**config.mk**
```make
export PLATFORM = asap7
export DESIGN_NAME = slice_add_seq
export DESIGN_NICKNAME = d
export VERILOG_FILES = /design/src/rtl/slice_add_seq_pkg.sv /design/src/rtl/slice_add_seq_add4_slice.sv /design/src/rtl/slice_add_seq.sv
export SDC_FILE = /design/constraint.sdc
export NUM_CORES = 1
export LEC_CHECK = 0
export ABC_AREA = 1
export BUFFER_PORTS_ARGS = -buffer_cell BUFx3_ASAP7_75t_R
export CORE_ASPECT_RATIO = 0.8
export CORE_MARGIN = 1
export CORE_UTILIZATION = 30
export CORNER = WC
export CTS_BUF_LIST = BUFx2_ASAP7_75t_R BUFx4_ASAP7_75t_R BUFx8_ASAP7_75t_R
export CTS_CLUSTER_SIZE = 30
export DETAILED_ROUTE_END_ITERATION = 16
export PLACE_DENSITY = 0.61
export SLEW_MARGIN = 5
export SYNTH_ARGS = -nofsm -noshare
export SYNTH_HDL_FRONTEND = slang
export SYNTH_SLANG_ARGS = --single-unit
```
**constraint.sdc**
```tcl
# times in ps, capacitances in fF
create_clock -name clk -period 610 [get_ports clk]
set_input_delay 0 -clock clk [delete_from_list [all_inputs] [get_ports clk]]
set_output_delay 0 -clock clk [all_outputs]
set_load 5 [all_outputs]
```
**src/rtl/slice_add_seq_pkg.sv**
```systemverilog
// Shared types and sizing helpers for the slice-sequenced adder.
package slice_add_seq_pkg;

  localparam int DEF_WIDTH = 32;
  localparam int DEF_SLICE = 4;

  typedef enum logic [1:0] {
    ST_IDLE = 2'd0,
    ST_RUN  = 2'd1,
    ST_DONE = 2'd2
  } state_t;

  function automatic int nslice(input int width, input int slice);
    return width / slice;
  endfunction

  // Slice index width: ceil(log2(n)), never below one bit.
  function automatic int idx_bits(input int n);
    return (n > 1) ? $clog2(n) : 1;
  endfunction

endpackage

```
**src/rtl/slice_add_seq_add4_slice.sv**
```systemverilog
// Gate primitives and the combinational SLICE-bit carry-lookahead slice
// (4-bit lookahead groups, group carries rippled; SLICE a multiple of 4).
module xor2 (input logic i_a, input logic i_b, output logic o_y);
  assign o_y = i_a ^ i_b;
endmodule

module and2 (input logic i_a, input logic i_b, output logic o_y);
  assign o_y = i_a & i_b;
endmodule

module and3 (input logic i_a, input logic i_b, input logic i_c, output logic o_y);
  assign o_y = i_a & i_b & i_c;
endmodule

module and4 (input logic i_a, input logic i_b, input logic i_c, input logic i_d,
             output logic o_y);
  assign o_y = i_a & i_b & i_c & i_d;
endmodule

module or2 (input logic i_a, input logic i_b, output logic o_y);
  assign o_y = i_a | i_b;
endmodule

module or3 (input logic i_a, input logic i_b, input logic i_c, output logic o_y);
  assign o_y = i_a | i_b | i_c;
endmodule

module or4 (input logic i_a, input logic i_b, input logic i_c, input logic i_d,
            output logic o_y);
  assign o_y = i_a | i_b | i_c | i_d;
endmodule

module add4_slice #(
  parameter int SLICE = 4
) (
  input  logic [SLICE-1:0] i_a,
  input  logic [SLICE-1:0] i_b,
  input  logic             i_c,
  output logic [SLICE-1:0] o_s,
  output logic             o_c,
  output logic             o_c_msb_in
);
  logic [SLICE-1:0] w_p;
  logic [SLICE-1:0] w_g;
  logic [SLICE:0]   w_c;

  assign w_c[0] = i_c;

  for (genvar i = 0; i < SLICE; i++) begin : g_bit
    xor2 u_p (.i_a(i_a[i]), .i_b(i_b[i]), .o_y(w_p[i]));
    and2 u_g (.i_a(i_a[i]), .i_b(i_b[i]), .o_y(w_g[i]));
    xor2 u_s (.i_a(w_p[i]), .i_b(w_c[i]), .o_y(o_s[i]));
  end

  for (genvar k = 0; k < SLICE / 4; k++) begin : g_grp
    localparam int B = 4 * k;
    logic w_t10, w_t20, w_t21, w_t30, w_t31, w_t32;
    logic w_u0, w_u1, w_u2, w_u3, w_gg, w_gp;

    and2 u_t10 (.i_a(w_p[B]), .i_b(w_c[B]), .o_y(w_t10));
    or2  u_c1  (.i_a(w_g[B]), .i_b(w_t10), .o_y(w_c[B+1]));

    and2 u_t20 (.i_a(w_p[B+1]), .i_b(w_g[B]), .o_y(w_t20));
    and3 u_t21 (.i_a(w_p[B+1]), .i_b(w_p[B]), .i_c(w_c[B]), .o_y(w_t21));
    or3  u_c2  (.i_a(w_g[B+1]), .i_b(w_t20), .i_c(w_t21), .o_y(w_c[B+2]));

    and2 u_t30 (.i_a(w_p[B+2]), .i_b(w_g[B+1]), .o_y(w_t30));
    and3 u_t31 (.i_a(w_p[B+2]), .i_b(w_p[B+1]), .i_c(w_g[B]), .o_y(w_t31));
    and4 u_t32 (.i_a(w_p[B+2]), .i_b(w_p[B+1]), .i_c(w_p[B]), .i_d(w_c[B]), .o_y(w_t32));
    or4  u_c3  (.i_a(w_g[B+2]), .i_b(w_t30), .i_c(w_t31), .i_d(w_t32), .o_y(w_c[B+3]));

    // Group carry-out as generate/propagate so no gate exceeds four inputs.
    and2 u_u0 (.i_a(w_p[B+3]), .i_b(w_g[B+2]), .o_y(w_u0));
    and3 u_u1 (.i_a(w_p[B+3]), .i_b(w_p[B+2]), .i_c(w_g[B+1]), .o_y(w_u1));
    and4 u_u2 (.i_a(w_p[B+3]), .i_b(w_p[B+2]), .i_c(w_p[B+1]), .i_d(w_g[B]), .o_y(w_u2));
    or4  u_gg (.i_a(w_g[B+3]), .i_b(w_u0), .i_c(w_u1), .i_d(w_u2), .o_y(w_gg));
    and4 u_gp (.i_a(w_p[B+3]), .i_b(w_p[B+2]), .i_c(w_p[B+1]), .i_d(w_p[B]), .o_y(w_gp));
    and2 u_u3 (.i_a(w_gp), .i_b(w_c[B]), .o_y(w_u3));
    or2  u_c4 (.i_a(w_gg), .i_b(w_u3), .o_y(w_c[B+4]));
  end

  assign o_c        = w_c[SLICE];
  assign o_c_msb_in = w_c[SLICE-1];

endmodule

```
**src/rtl/slice_add_seq.sv**
```systemverilog
// Multi-cycle WIDTH-bit adder: one SLICE-bit slice per clock with a registered
// carry. Define SLICE_ADD_SEQ_OVF_EN to add the signed-overflow output.
module slice_add_seq
  import slice_add_seq_pkg::*;
#(
  parameter int WIDTH = DEF_WIDTH,
  parameter int SLICE = DEF_SLICE
) (
  input  logic             clk,
  input  logic             rst_n,
  input  logic             in_valid,
  output logic             in_ready,
  input  logic [WIDTH-1:0] a,
  input  logic [WIDTH-1:0] b,
  input  logic             cin,
  output logic             out_valid,
  input  logic             out_ready,
  output logic [WIDTH-1:0] sum,
  output logic             cout,
  output logic             busy,
`ifdef SLICE_ADD_SEQ_OVF_EN
  output logic             ovf,
`endif
  output state_t           o_state
);
  localparam int NSLICE = nslice(WIDTH, SLICE);
  localparam int IDXW   = idx_bits(NSLICE);
  localparam logic [IDXW-1:0] LAST_IDX = IDXW'(NSLICE - 1);

  // Valid/ready: a transfer happens on a rising edge where valid and ready
  // are both high; in_ready and out_valid depend only on state, and the
  // result stays stable while out_valid is high and out_ready is low.
  state_t           r_state, w_next;
  logic [IDXW-1:0]  r_idx;
  logic             r_carry;
  logic [WIDTH-1:0] r_a, r_b, r_sum;
  logic             r_cout;
  logic [SLICE-1:0] w_sa, w_sb, w_s;
  logic             w_c, w_c_msb, w_last;

  assign w_sa   = r_a[int'(r_idx)*SLICE +: SLICE];
  assign w_sb   = r_b[int'(r_idx)*SLICE +: SLICE];
  assign w_last = (r_idx == LAST_IDX);

  add4_slice #(.SLICE(SLICE)) u_slice (
    .i_a        (w_sa),
    .i_b        (w_sb),
    .i_c        (r_carry),
    .o_s        (w_s),
    .o_c        (w_c),
    .o_c_msb_in (w_c_msb)
  );

  always_comb begin
    w_next = r_state;
    case (r_state)
      ST_IDLE: if (in_valid)         w_next = ST_RUN;
      ST_RUN:  if (w_last)           w_next = ST_DONE;
      ST_DONE: if (out_ready)        w_next = ST_IDLE;
      default:                       w_next = ST_IDLE;
    endcase
  end

  always_ff @(posedge clk or negedge rst_n) begin
    if (!rst_n) r_state <= ST_IDLE;
    else        r_state <= w_next;
  end

  always_ff @(posedge clk or negedge rst_n) begin
    if (!rst_n) begin
      r_idx   <= '0;
      r_carry <= 1'b0;
      r_a     <= '0;
      r_b     <= '0;
      r_sum   <= '0;
      r_cout  <= 1'b0;
    end else if (r_state == ST_IDLE) begin
      if (in_valid) begin
        r_a     <= a;
        r_b     <= b;
        r_carry <= cin;
        r_idx   <= '0;
      end
    end else if (r_state == ST_RUN) begin
      r_sum[int'(r_idx)*SLICE +: SLICE] <= w_s;
      r_carry <= w_c;
      r_idx   <= r_idx + IDXW'(1);
      if (w_last) r_cout <= w_c;
    end
  end

`ifdef SLICE_ADD_SEQ_OVF_EN
  logic r_ovf;
  always_ff @(posedge clk or negedge rst_n) begin
    if (!rst_n)                           r_ovf <= 1'b0;
    else if (r_state == ST_RUN && w_last) r_ovf <= w_c_msb ^ w_c;
  end
  assign ovf = r_ovf;
`else
  logic w_unused_c_msb;
  assign w_unused_c_msb = w_c_msb;
`endif

  assign in_ready  = (r_state == ST_IDLE);
  assign out_valid = (r_state == ST_DONE);
  assign busy      = !in_ready;
  assign sum       = r_sum;
  assign cout      = r_cout;
  assign o_state   = r_state;

endmodule

```
==> impl_metrics.yaml, run 1 <==
clock_network:
  clkTransAtPathRegs_ps: 49
  tritoncts_clock_tree: "built"
  cts_max_level: 3
  clock_path_buffers: 2
  clk_root_buffer_cell: "BUFx4"
  cts_setup_buffers: 0
  clock_latency_of_the_later_clocked_register_in_the_worst_skew_pair_ps: 102
  tritoncts_num_sinks: 103
  cts_inserted_buffers: 9
setup_path:
  setup.worst_path.class: "reg2reg"
  end_kind: "register"
  timing.rr.end: "sum[13]$_DFFE_PN0P_"
  cp_top_family: "buffers and inverters"
  worstSetupStartpointType: "register"
  crit-reg2reg-launch: "r_idx[1]$_DFFE_PN0P_"
  critPathBufInv: 3
  cp_data_arrival_time_ps: 662
  regToRegSetupSlack_ps: 24
  crit_path_max_incr_delay_ps: 137
  cp_common_cell: "FAx1"
  cp_max_fo: 14
  crit_required_ps: 686
  critical_path_cell_count: 9
  crit_slowest_cell: "DFFASRHQNx1"
  rr_worst_depth: 9
  timing.critical_path.cells: "BUFx5 > OAI21x1 > AOI21x1 > NOR2x1 > FAx1 > INVx1 > FAx1 > BUFx2 > AO21x1"
drt:
  drt_iter0_drc: 131
  vias_per_cell: 5.69
  routed_wirelength_um: 2050
  route.vias.total: 6970
  m2Wirelength_um: 916
  m3_length_um: 932
  m4RoutedLength_um: 144
  drt_pre_antenna_iters: 4
  highest-signal-layer: "M5"
  drc_violations: 0
  avgRoutedWirePerCell_um: 1.67
  ant_nets: 0
logic_synthesis:
  synth_area_leader_cell: "DFFASRHQNx1"
  ys_top_cells_by_area: "DFFASRHQNx1, NOR2x1, AO21x1"
  ys_types: 28
  synth.cell_area_um2: 86.5
  synth_top_cell_area_share_pct: 45.1
  synthesis.area_per_instance_um2: 0.135
  synth-warning-count: 1
  postSynthRegisterBits: 103
  synth.yosys.seq_area_share_pct: 45.1
  postSynthCellCount: 642
pwr:
  power.density_cell_area_nw_per_um2: 9250
  leakagePower_nw: 1190
  ir_worst_vdd_mv: 2.85
job:
  timing.max_cap.violations: 0
die:
  start_util_pct: 30.7
  die_width_um: 21.0
  top_level_ports: 107
  num_rows: 55
  area_of_the_placeable_core_um2: 281
  dieHeight_um: 17.2
  die_area_um2: 361
place:
  gp_congestion: 0.562
  numPortBuffers: 106
  dp_hpwl_um: 1390
  dp_slack_ps: 28.7
sta:
  report.final.hold_viol_count: 0
  final-setup-viol-count: 0
  max_slew_margin_pct: 21.5
  finalClockSkew_ps: 9.05
  rsz0062_at_grt: "no"
  max_freq_mhz: 1710
  tightest_slew_ps: 251
  post-route-worst-setup-slack_ps: 23.6
  finalMaxSlewViolations: 0
  final.hold.worst_slack_ps: 8.29
  final_period_minus_worst_setup_slack_ps: 586
  post-route-period-util_pct: 96.1
finish:
  area_delta_synth_final_pct: 42.7
  num-nets-final: 1182
  commonest_cells_after_routing_fill_and_taps_aside: "BUFx2, NOR2x1, BUFx3, DFFASRHQNx1, TIEHIx1"
  filler_cell_count: 1466
  antenna-diode-count: 0
  final_layout_size_suffix_gt1_share_pct: 39.8
  mostFrequentLayoutCell: "BUFx2"
global_routing:
  grt_pass1_wl_um: 3230
  largest_net_degree_at_the_start_of_global_routing: 75
  grtUsageTotal_pct: 6.95
  grt_pass1_vias: 6501
  grt_remaining_overflow: 0
outcome:
  run_status: "completed"
hold_path:
  min-delay-path-class: "in2async"
-- power breakdown --
| group | leakage, nW | internal (mW) | total [mW] | switching [mW] |
|---|---|---|---|---|
| Sequential | 239 | 0.263 | 0.331 | 0.0677 |
| Combinational | 924 | 0.315 | 0.718 | 0.402 |
| Clock | 31.8 | 0.0346 | 0.0925 | 0.0579 |
| Total | 1190 | 0.613 | 1.14 | 0.528 |
-- sequential cells by signal, summed over array words and instances (netlist names) --
signal,count
r_a,32
cout,1
r_b,32
r_idx,3
o_state,2
r_carry,1
sum,32
-- metrics by stage --
step	power (mW)	util [%]	instance area [µm²]	instances	TNS, ps
2_1_floorplan	0.871	-	91.3	744	-67.0
3_3_place_gp	0.975	36.0	101	939	0
3_5_place_dp	0.978	36.0	101	939	0
4_1_cts	1.14	41.8	118	1148	0
5_1_grt	1.20	43.8	123	1226	0
6_report	1.14	43.8	123	1226	0
-- worst max path at each step --
stage	endpoint	start
after global routing	sum[21]$_DFFE_PN0P_	r_idx[0]$_DFFE_PN0P_
final	sum[13]$_DFFE_PN0P_	r_idx[1]$_DFFE_PN0P_
after floorplan	sum[13]$_DFFE_PN0P_	r_idx[0]$_DFFE_PN0P_
after CTS	sum[29]$_DFFE_PN0P_	r_idx[0]$_DFFE_PN0P_
after detailed placement	sum[13]$_DFFE_PN0P_	r_idx[0]$_DFFE_PN0P_
after global placement	sum[29]$_DFFE_PN0P_	r_idx[0]$_DFFE_PN0P_
-- routing by layer --
metal | up-vias | GRT usage (%)
M7 | - | 0
M1 | 2825 | -
M5 | 0 | 1.67
M6 | 0 | 0
M2 | 3793 | 18.1
M3 | 294 | 12.3
M4 | 58 | 2.25
-- final cells by class --
class	count	area [µm²]	share of cell area, %
Inverter	93	4.16	3.37
Clock buffer	11	1.27	1.03
Timing Repair Buffer	395	30.9	25.0
Tap cell	110	3.21	2.60
Sequential cell	103	39.0	31.6
Multi-Input combinational cell	406	39.6	32.0
Tie cell	103	4.51	3.65
Clock inverter	5	0.787	0.638
-- worst min-delay path, stage by stage --
cell and delay [ps]:
BUFx2 19, BUFx2 22, BUFx2 22, BUFx5 30, BUFx3 70
-- synth_stat cells, drive strengths merged --
library cell	count
AND2	3
AND3	10
AO21	93
AOI21	46
AOI22	4
BUF	39
DFFASRHQN	103
FA	2
INV	93
MAJ	1
NAND2	45
NOR2	153
NOR3	1
OA21	2
OA22	1
OAI21	36
OR2	7
TIEHI	1
XNOR2	1
XOR2	1
-- cells by family (layout without fill, tap and decap cells) --
family	Yosys count	after routing	synth area share [%]
simple gates	219	219	23.0
compound gates	182	182	21.5
buf+inv	132	504	9.27
flops	103	103	45.1
fa+ha+maj	3	3	0.624
xor+xnor	2	2	0.388
other cells	1	103	0.0506
-- what timing repair did --
| action | 4_1_cts | 5_1_grt |
|---|---|---|
| resized for setup | 0 | 2 |
| hold buffers | 193 | 78 |
| hold endpoints to repair | 143 | 143 |
| endpoints found under the setup margin | 0 | 5 |
Power figures use the tool's default switching activity.
==> run 2: changes to the inputs <==
CORE_UTILIZATION = 45   (was 30)
GPL_TIMING_DRIVEN = 1   (was unset)
PLACE_DENSITY = 0.8   (was 0.61)
==> run 2 against run 1 <==
  * Sequential power about the same
  * Critical path depth increased by 4
  * Count of clock-buffer cells in the layout decreased by 2
  * Clock skew decreased by 0.41 ps
  * Worst hold slack got worse by 6.0 ps
  * Via count increased by 2.3%
  * Utilization increased by 21 points
  * Flip-flop and latch count unchanged
  * Die area decreased by 30%
  * Register-to-register slack improved by 11 ps
  * First-iteration DRC count increased by 39%
==> impl_metrics.yaml, run 2 (synthesis gave the netlist of run 1 again) <==
die:
  area_of_the_placeable_core_um2: 188
  start_util_pct: 46.1
  die_area_um2: 252
  top_level_ports: 107
  dieHeight_um: 14.4
  num_rows: 45
  die_width_um: 17.5
sta:
  final-setup-viol-count: 0
  max_slew_margin_pct: 26.0
  max_freq_mhz: 1740
  final_period_minus_worst_setup_slack_ps: 575
  finalClockSkew_ps: 8.64
  final.hold.worst_slack_ps: 2.33
  post-route-period-util_pct: 94.3
  rsz0062_at_grt: "no"
  report.final.hold_viol_count: 0
  post-route-worst-setup-slack_ps: 34.6
  tightest_slew_ps: 237
  finalMaxSlewViolations: 0
drt:
  vias_per_cell: 5.93
  routed_wirelength_um: 1930
  route.vias.total: 7132
  m4RoutedLength_um: 185
  drc_violations: 0
  drt_iter0_drc: 182
  drt_pre_antenna_iters: 4
  ant_nets: 0
  m3_length_um: 958
  m2Wirelength_um: 730
  avgRoutedWirePerCell_um: 1.60
pwr:
  cellInternalPower_uw: 600
  clock_power_share_pct: 7.5
  sw_frac_of_total_pct: 46.6
  power.combinational.fraction_pct: 63.2
  power_mw: 1.13
  ir_worst_vdd_mv: 5.14
  leakagePower_nw: 1180
  seq_power_share_pct: 29.3
  power.density_cell_area_nw_per_um2: 9220
  p_switching_uw: 526
clock_network:
  cts_inserted_buffers: 9
  clk_root_buffer_cell: "BUFx4"
  tritoncts_clock_tree: "built"
  tritoncts_num_sinks: 103
  clock_latency_of_the_later_clocked_register_in_the_worst_skew_pair_ps: 102
  clkTransAtPathRegs_ps: 50
  clock_path_buffers: 2
  cts_max_level: 3
finish:
  antenna-diode-count: 0
  commonest_cells_after_routing_fill_and_taps_aside: "BUFx2, NOR2x1, BUFx3, DFFASRHQNx1, TIEHIx1"
  layoutNonFillerInstCount: 1202
  final_layout_size_suffix_gt1_share_pct: 39.6
  mostFrequentLayoutCell: "BUFx2"
  area_delta_synth_final_pct: 41.3
  num-nets-final: 1178
setup_path:
  timing.critical_path.cells: "BUFx8 > BUFx6f > OR2x2 > AOI21x1 > OAI21x1 > NAND2x1 > NOR2x1 > NOR2x1 > NOR2x1 > NAND2x1 > AOI21x1 > OAI21x1 > BUFx2"
  cp_top_family: "simple AND/OR/NAND/NOR gates"
  critical_path_cell_count: 13
  cp_data_arrival_time_ps: 656
  cp_common_cell: "NOR2x1"
  setup.worst_path.class: "reg2reg"
  crit_slowest_cell: "DFFASRHQNx1"
  rr_worst_depth: 13
  critPathBufInv: 3
  worstSetupStartpointType: "register"
  crit_path_max_incr_delay_ps: 104
  crit_required_ps: 691
  cp_max_fo: 30
  end_kind: "register"
place:
  dp_slack_ps: 31.9
  gp_congestion: 0.546
  placedCellCount: 916
  numPortBuffers: 106
  dp_hpwl_um: 1240
global_routing:
  grtUsageTotal_pct: 9.13
  largest_net_degree_at_the_start_of_global_routing: 74
  grt_pass1_wl_um: 3020
  grt_remaining_overflow: 0
  grt_pass1_vias: 6396
job:
  timing.max_cap.violations: 0
outcome:
  run_status: "completed"
hold_path:
  min-delay-path-class: "in2async"
-- run 2: changes by cell type in the layout (fill, tap and decap cells not counted) --
cell / previous run / this run
INVx2: 2 / 3
INVx8: 1 / 0
BUFx6f: 3 / 1
INVx5: 0 / 1
BUFx2: 281 / 277
CKINVDCx6p67: 0 / 1
BUFx5: 2 / 3
INVx3: 2 / 3
BUFx8: 3 / 2
BUFx4: 9 / 10
CKINVDCx5p33: 1 / 0
BUFx10: 1 / 0
-- run 2: final cells by class --
cell class	count	area (µm²)
clock buffer	9	0.919
clock inverter	7	0.904
fill	987	65.4
inverter	93	4.16
multi-input combinational	406	39.6
sequential	103	39.0
tap	90	2.62
tie	103	4.51
timing repair buffer	391	30.5
-- run 2: worst min-delay path, delay by kind of cell --
kind | cells | cell delay [ps]
buffers and inverters | 5 | 159
-- run 2: what timing repair did --
item	4_1_cts	5_1_grt
endpoints found under the setup margin	0	10
hold buffers	187	82
setup buffers	0	1
hold endpoints to repair	122	122
gates resized for setup	0	1
-- run 2: layer usage --
metal	share of wire (%)	vias up	GRT usage, %
M7	0	-	0
M6	0	0	0
M5	2.7	0	2.16
M4	9.6	71	2.84
M3	50	437	17.5
M2	38	3808	22.3
M1	-	2816	-
-- run 2: worst paths after layout --
kind / start / end / slack, ps
hold / removal: rst_n / r_b[11]$_DFFE_PN0P_ / 2
setup reg to reg: r_idx[0]$_DFFE_PN0P_ / r_carry$_DFFE_PN0P_ / 35
setup / recovery: r_idx[0]$_DFFE_PN0P_ / r_carry$_DFFE_PN0P_ / 35
hold reg to reg: sum[23]$_DFFE_PN0P_ / sum[23]$_DFFE_PN0P_ / 104
min in group clk: in_valid / r_idx[0]$_DFFE_PN0P_ / 4
max in group asynchronous: rst_n / r_a[3]$_DFFE_PN0P_ / 537
-- run 2: power by group through the flow --
stage                     combinational, mW  sequential [mW]  clock, mW
after CTS                             0.699            0.331     0.0846
after detailed placement              0.632            0.334          0
after global placement                0.627            0.334          0
final                                 0.712            0.331     0.0843
after global routing                  0.749            0.336     0.0899
after floorplan                       0.549            0.322          0
-- run 2: stage by stage --
step	util (%)	area [µm²]	TNS, ps
2_1_floorplan	-	91.3	-67.0
3_3_place_gp	53.6	101	0
3_5_place_dp	53.6	101	0
4_1_cts	61.8	116	0
5_1_grt	65.1	122	0
6_report	65.1	122	0
==> run 3: changes to the inputs <==
PLACE_DENSITY = 0.77   (was 0.8)
clock period = 700 ps   (was 610 ps; I/O delays follow)
==> run 3 against run 2 <==
  * Setup slack improved by 57 ps
  * Utilization increased by 0.12 points
  * Clock power shrank 12%
  * Critical path depth did not move
  * Largest power group unchanged
  * Non-clock buffer count rose by 6
  * Critical endpoint unchanged
  * Global-route usage up 0.27 points
  * Critical path type unchanged
  * Final cell count grew 0.42%
  * Via count down 0.43%
  * Sequential share of layout area decreased by 0.057 points
  * Highest routed layer unchanged
==> impl_metrics.yaml, run 3 (synthesis gave the netlist of run 1 again) <==
die:
  start_util_pct: 46.1
  area_of_the_placeable_core_um2: 188
  dieHeight_um: 14.4
  top_level_ports: 107
  num_rows: 45
  die_width_um: 17.5
  die_area_um2: 252
clock_network:
  cts_inserted_buffers: 9
  tritoncts_num_sinks: 103
  cts_setup_buffers: 0
  cts_hold_buffers: 188
  cts_max_level: 3
  clock_latency_of_the_later_clocked_register_in_the_worst_skew_pair_ps: 101
  tritoncts_clock_tree: "built"
  clkTransAtPathRegs_ps: 47
  clock_path_buffers: 2
  clk_root_buffer_cell: "BUFx4"
sta:
  rsz0062_at_grt: "no"
  max_slew_margin_pct: 34.3
  max_freq_mhz: 1640
  setup_total_negative_slack_ps: 0
  finalMaxSlewViolations: 0
  report.final.hold_viol_count: 0
  post-route-worst-setup-slack_ps: 91.4
  final-setup-viol-count: 0
  tightest_slew_ps: 210
  final_period_minus_worst_setup_slack_ps: 609
  final.hold.worst_slack_ps: 4.09
  finalClockSkew_ps: 8.65
  post-route-period-util_pct: 86.9
setup_path:
  crit-reg2reg-launch: "r_idx[0]$_DFFE_PN0P_"
  cp_common_cell: "NOR2x1"
  timing.critical_path.cells: "BUFx5 > BUFx2 > OR2x2 > AOI21x1 > OAI21x1 > NAND2x1 > NOR2x1 > NOR2x1 > NOR2x1 > NAND2x1 > AOI21x1 > OAI21x1 > BUFx2"
  end_kind: "register"
  critPathBufInv: 3
  crit_path_max_incr_delay_ps: 120
  cp_max_fo: 17
  cp_top_family: "simple AND/OR/NAND/NOR gates"
  setup.worst_path.class: "reg2reg"
  timing.rr.end: "r_carry$_DFFE_PN0P_"
  crit_slowest_cell: "DFFASRHQNx1"
  rr_worst_depth: 13
  cp_data_arrival_time_ps: 681
  crit_required_ps: 772
  regToRegSetupSlack_ps: 91
  worstSetupStartpointType: "register"
pwr:
  power_uw: 993
  power.density_cell_area_nw_per_um2: 8110
  leakagePower_nw: 1190
  ir_worst_vdd_mv: 3.22
global_routing:
  grt_pass1_wl_um: 3100
  grt_pass1_vias: 6498
  grt_remaining_overflow: 0
  grtUsageTotal_pct: 9.40
  largest_net_degree_at_the_start_of_global_routing: 64
drt:
  m2Wirelength_um: 744
  m4RoutedLength_um: 178
  routed_wirelength_um: 2020
  drt_iter0_drc: 154
  route.vias.total: 7101
  drt_pre_antenna_iters: 4
  m3_length_um: 1030
  vias_per_cell: 5.88
  avgRoutedWirePerCell_um: 1.67
  ant_nets: 0
  drc_violations: 0
hold_path:
  whs_path_depth: 5
  min-delay-path-class: "in2reg"
  worst_hold_startpoint: "in_valid"
  end_point_of_the_most_critical_hold_path: "r_idx[0]$_DFFE_PN0P_"
finish:
  antenna-diode-count: 0
  layoutNonFillerInstCount: 1207
  final_layout_size_suffix_gt1_share_pct: 39.6
  area_delta_synth_final_pct: 41.6
  commonest_cells_after_routing_fill_and_taps_aside: "BUFx2, NOR2x1, BUFx3, DFFASRHQNx1, TIEHIx1"
  layout.core_utilization_pct: 65.2
  final_cell_area_um2: 122
  num-nets-final: 1184
  mostFrequentLayoutCell: "BUFx2"
place:
  numPortBuffers: 106
  dp_slack_ps: 18.8
  place_area_um2: 101
  gp_congestion: 0.579
  dp_hpwl_um: 1310
  placedCellCount: 922
job:
  timing.max_cap.violations: 0
outcome:
  run_status: "completed"
==> run 3: cell type report <==
cell class	instances	area [µm²]
Inverter	93	4.16
Sequential cell	103	39.0
Multi-Input combinational cell	406	39.4
Clock inverter	5	0.729
Fill cell	1011	65.2
Tap cell	90	2.62
Timing Repair Buffer	397	30.9
Tie cell	103	4.51
Clock buffer	10	1.09
==> run 3: layer usage <==
metal / global-route usage, % / share of wire (%)
M4: 2.78 / 8.8
M6: 0 / 0
M5: 2.34 / 3.1
M2: 22.4 / 37
M7: 0 / 0
M3: 18.5 / 51
==> run 3: how the worst max path moves through the flow <==
| stage | start | endpoint | slack, ps | depth (start not counted) |
|---|---|---|---|---|
| after floorplan | r_idx[0]$_DFFE_PN0P_ | sum[13]$_DFFE_PN0P_ | 70 | 10 |
| after global placement | r_idx[1]$_DFFE_PN0P_ | sum[9]$_DFFE_PN0P_ | 34 | 9 |
| after detailed placement | r_idx[1]$_DFFE_PN0P_ | sum[9]$_DFFE_PN0P_ | 19 | 9 |
| after CTS | r_idx[1]$_DFFE_PN0P_ | sum[21]$_DFFE_PN0P_ | 11 | 9 |
| after global routing | r_idx[0]$_DFFE_PN0P_ | r_carry$_DFFE_PN0P_ | 71 | 13 |
| final | r_idx[0]$_DFFE_PN0P_ | r_carry$_DFFE_PN0P_ | 91 | 13 |
==> run 3: where the power goes <==
group | switching (mW) | internal (mW)
combinational | 0.351 | 0.276
clock | 0.0484 | 0.0259
sequential | 0.0615 | 0.229
==> run 3: tightest hold or removal path, stage by stage <==
cell,delay (ps)
BUFx2,20
BUFx3,23
AO21x1,30
INVx1,25
AO21x1,36
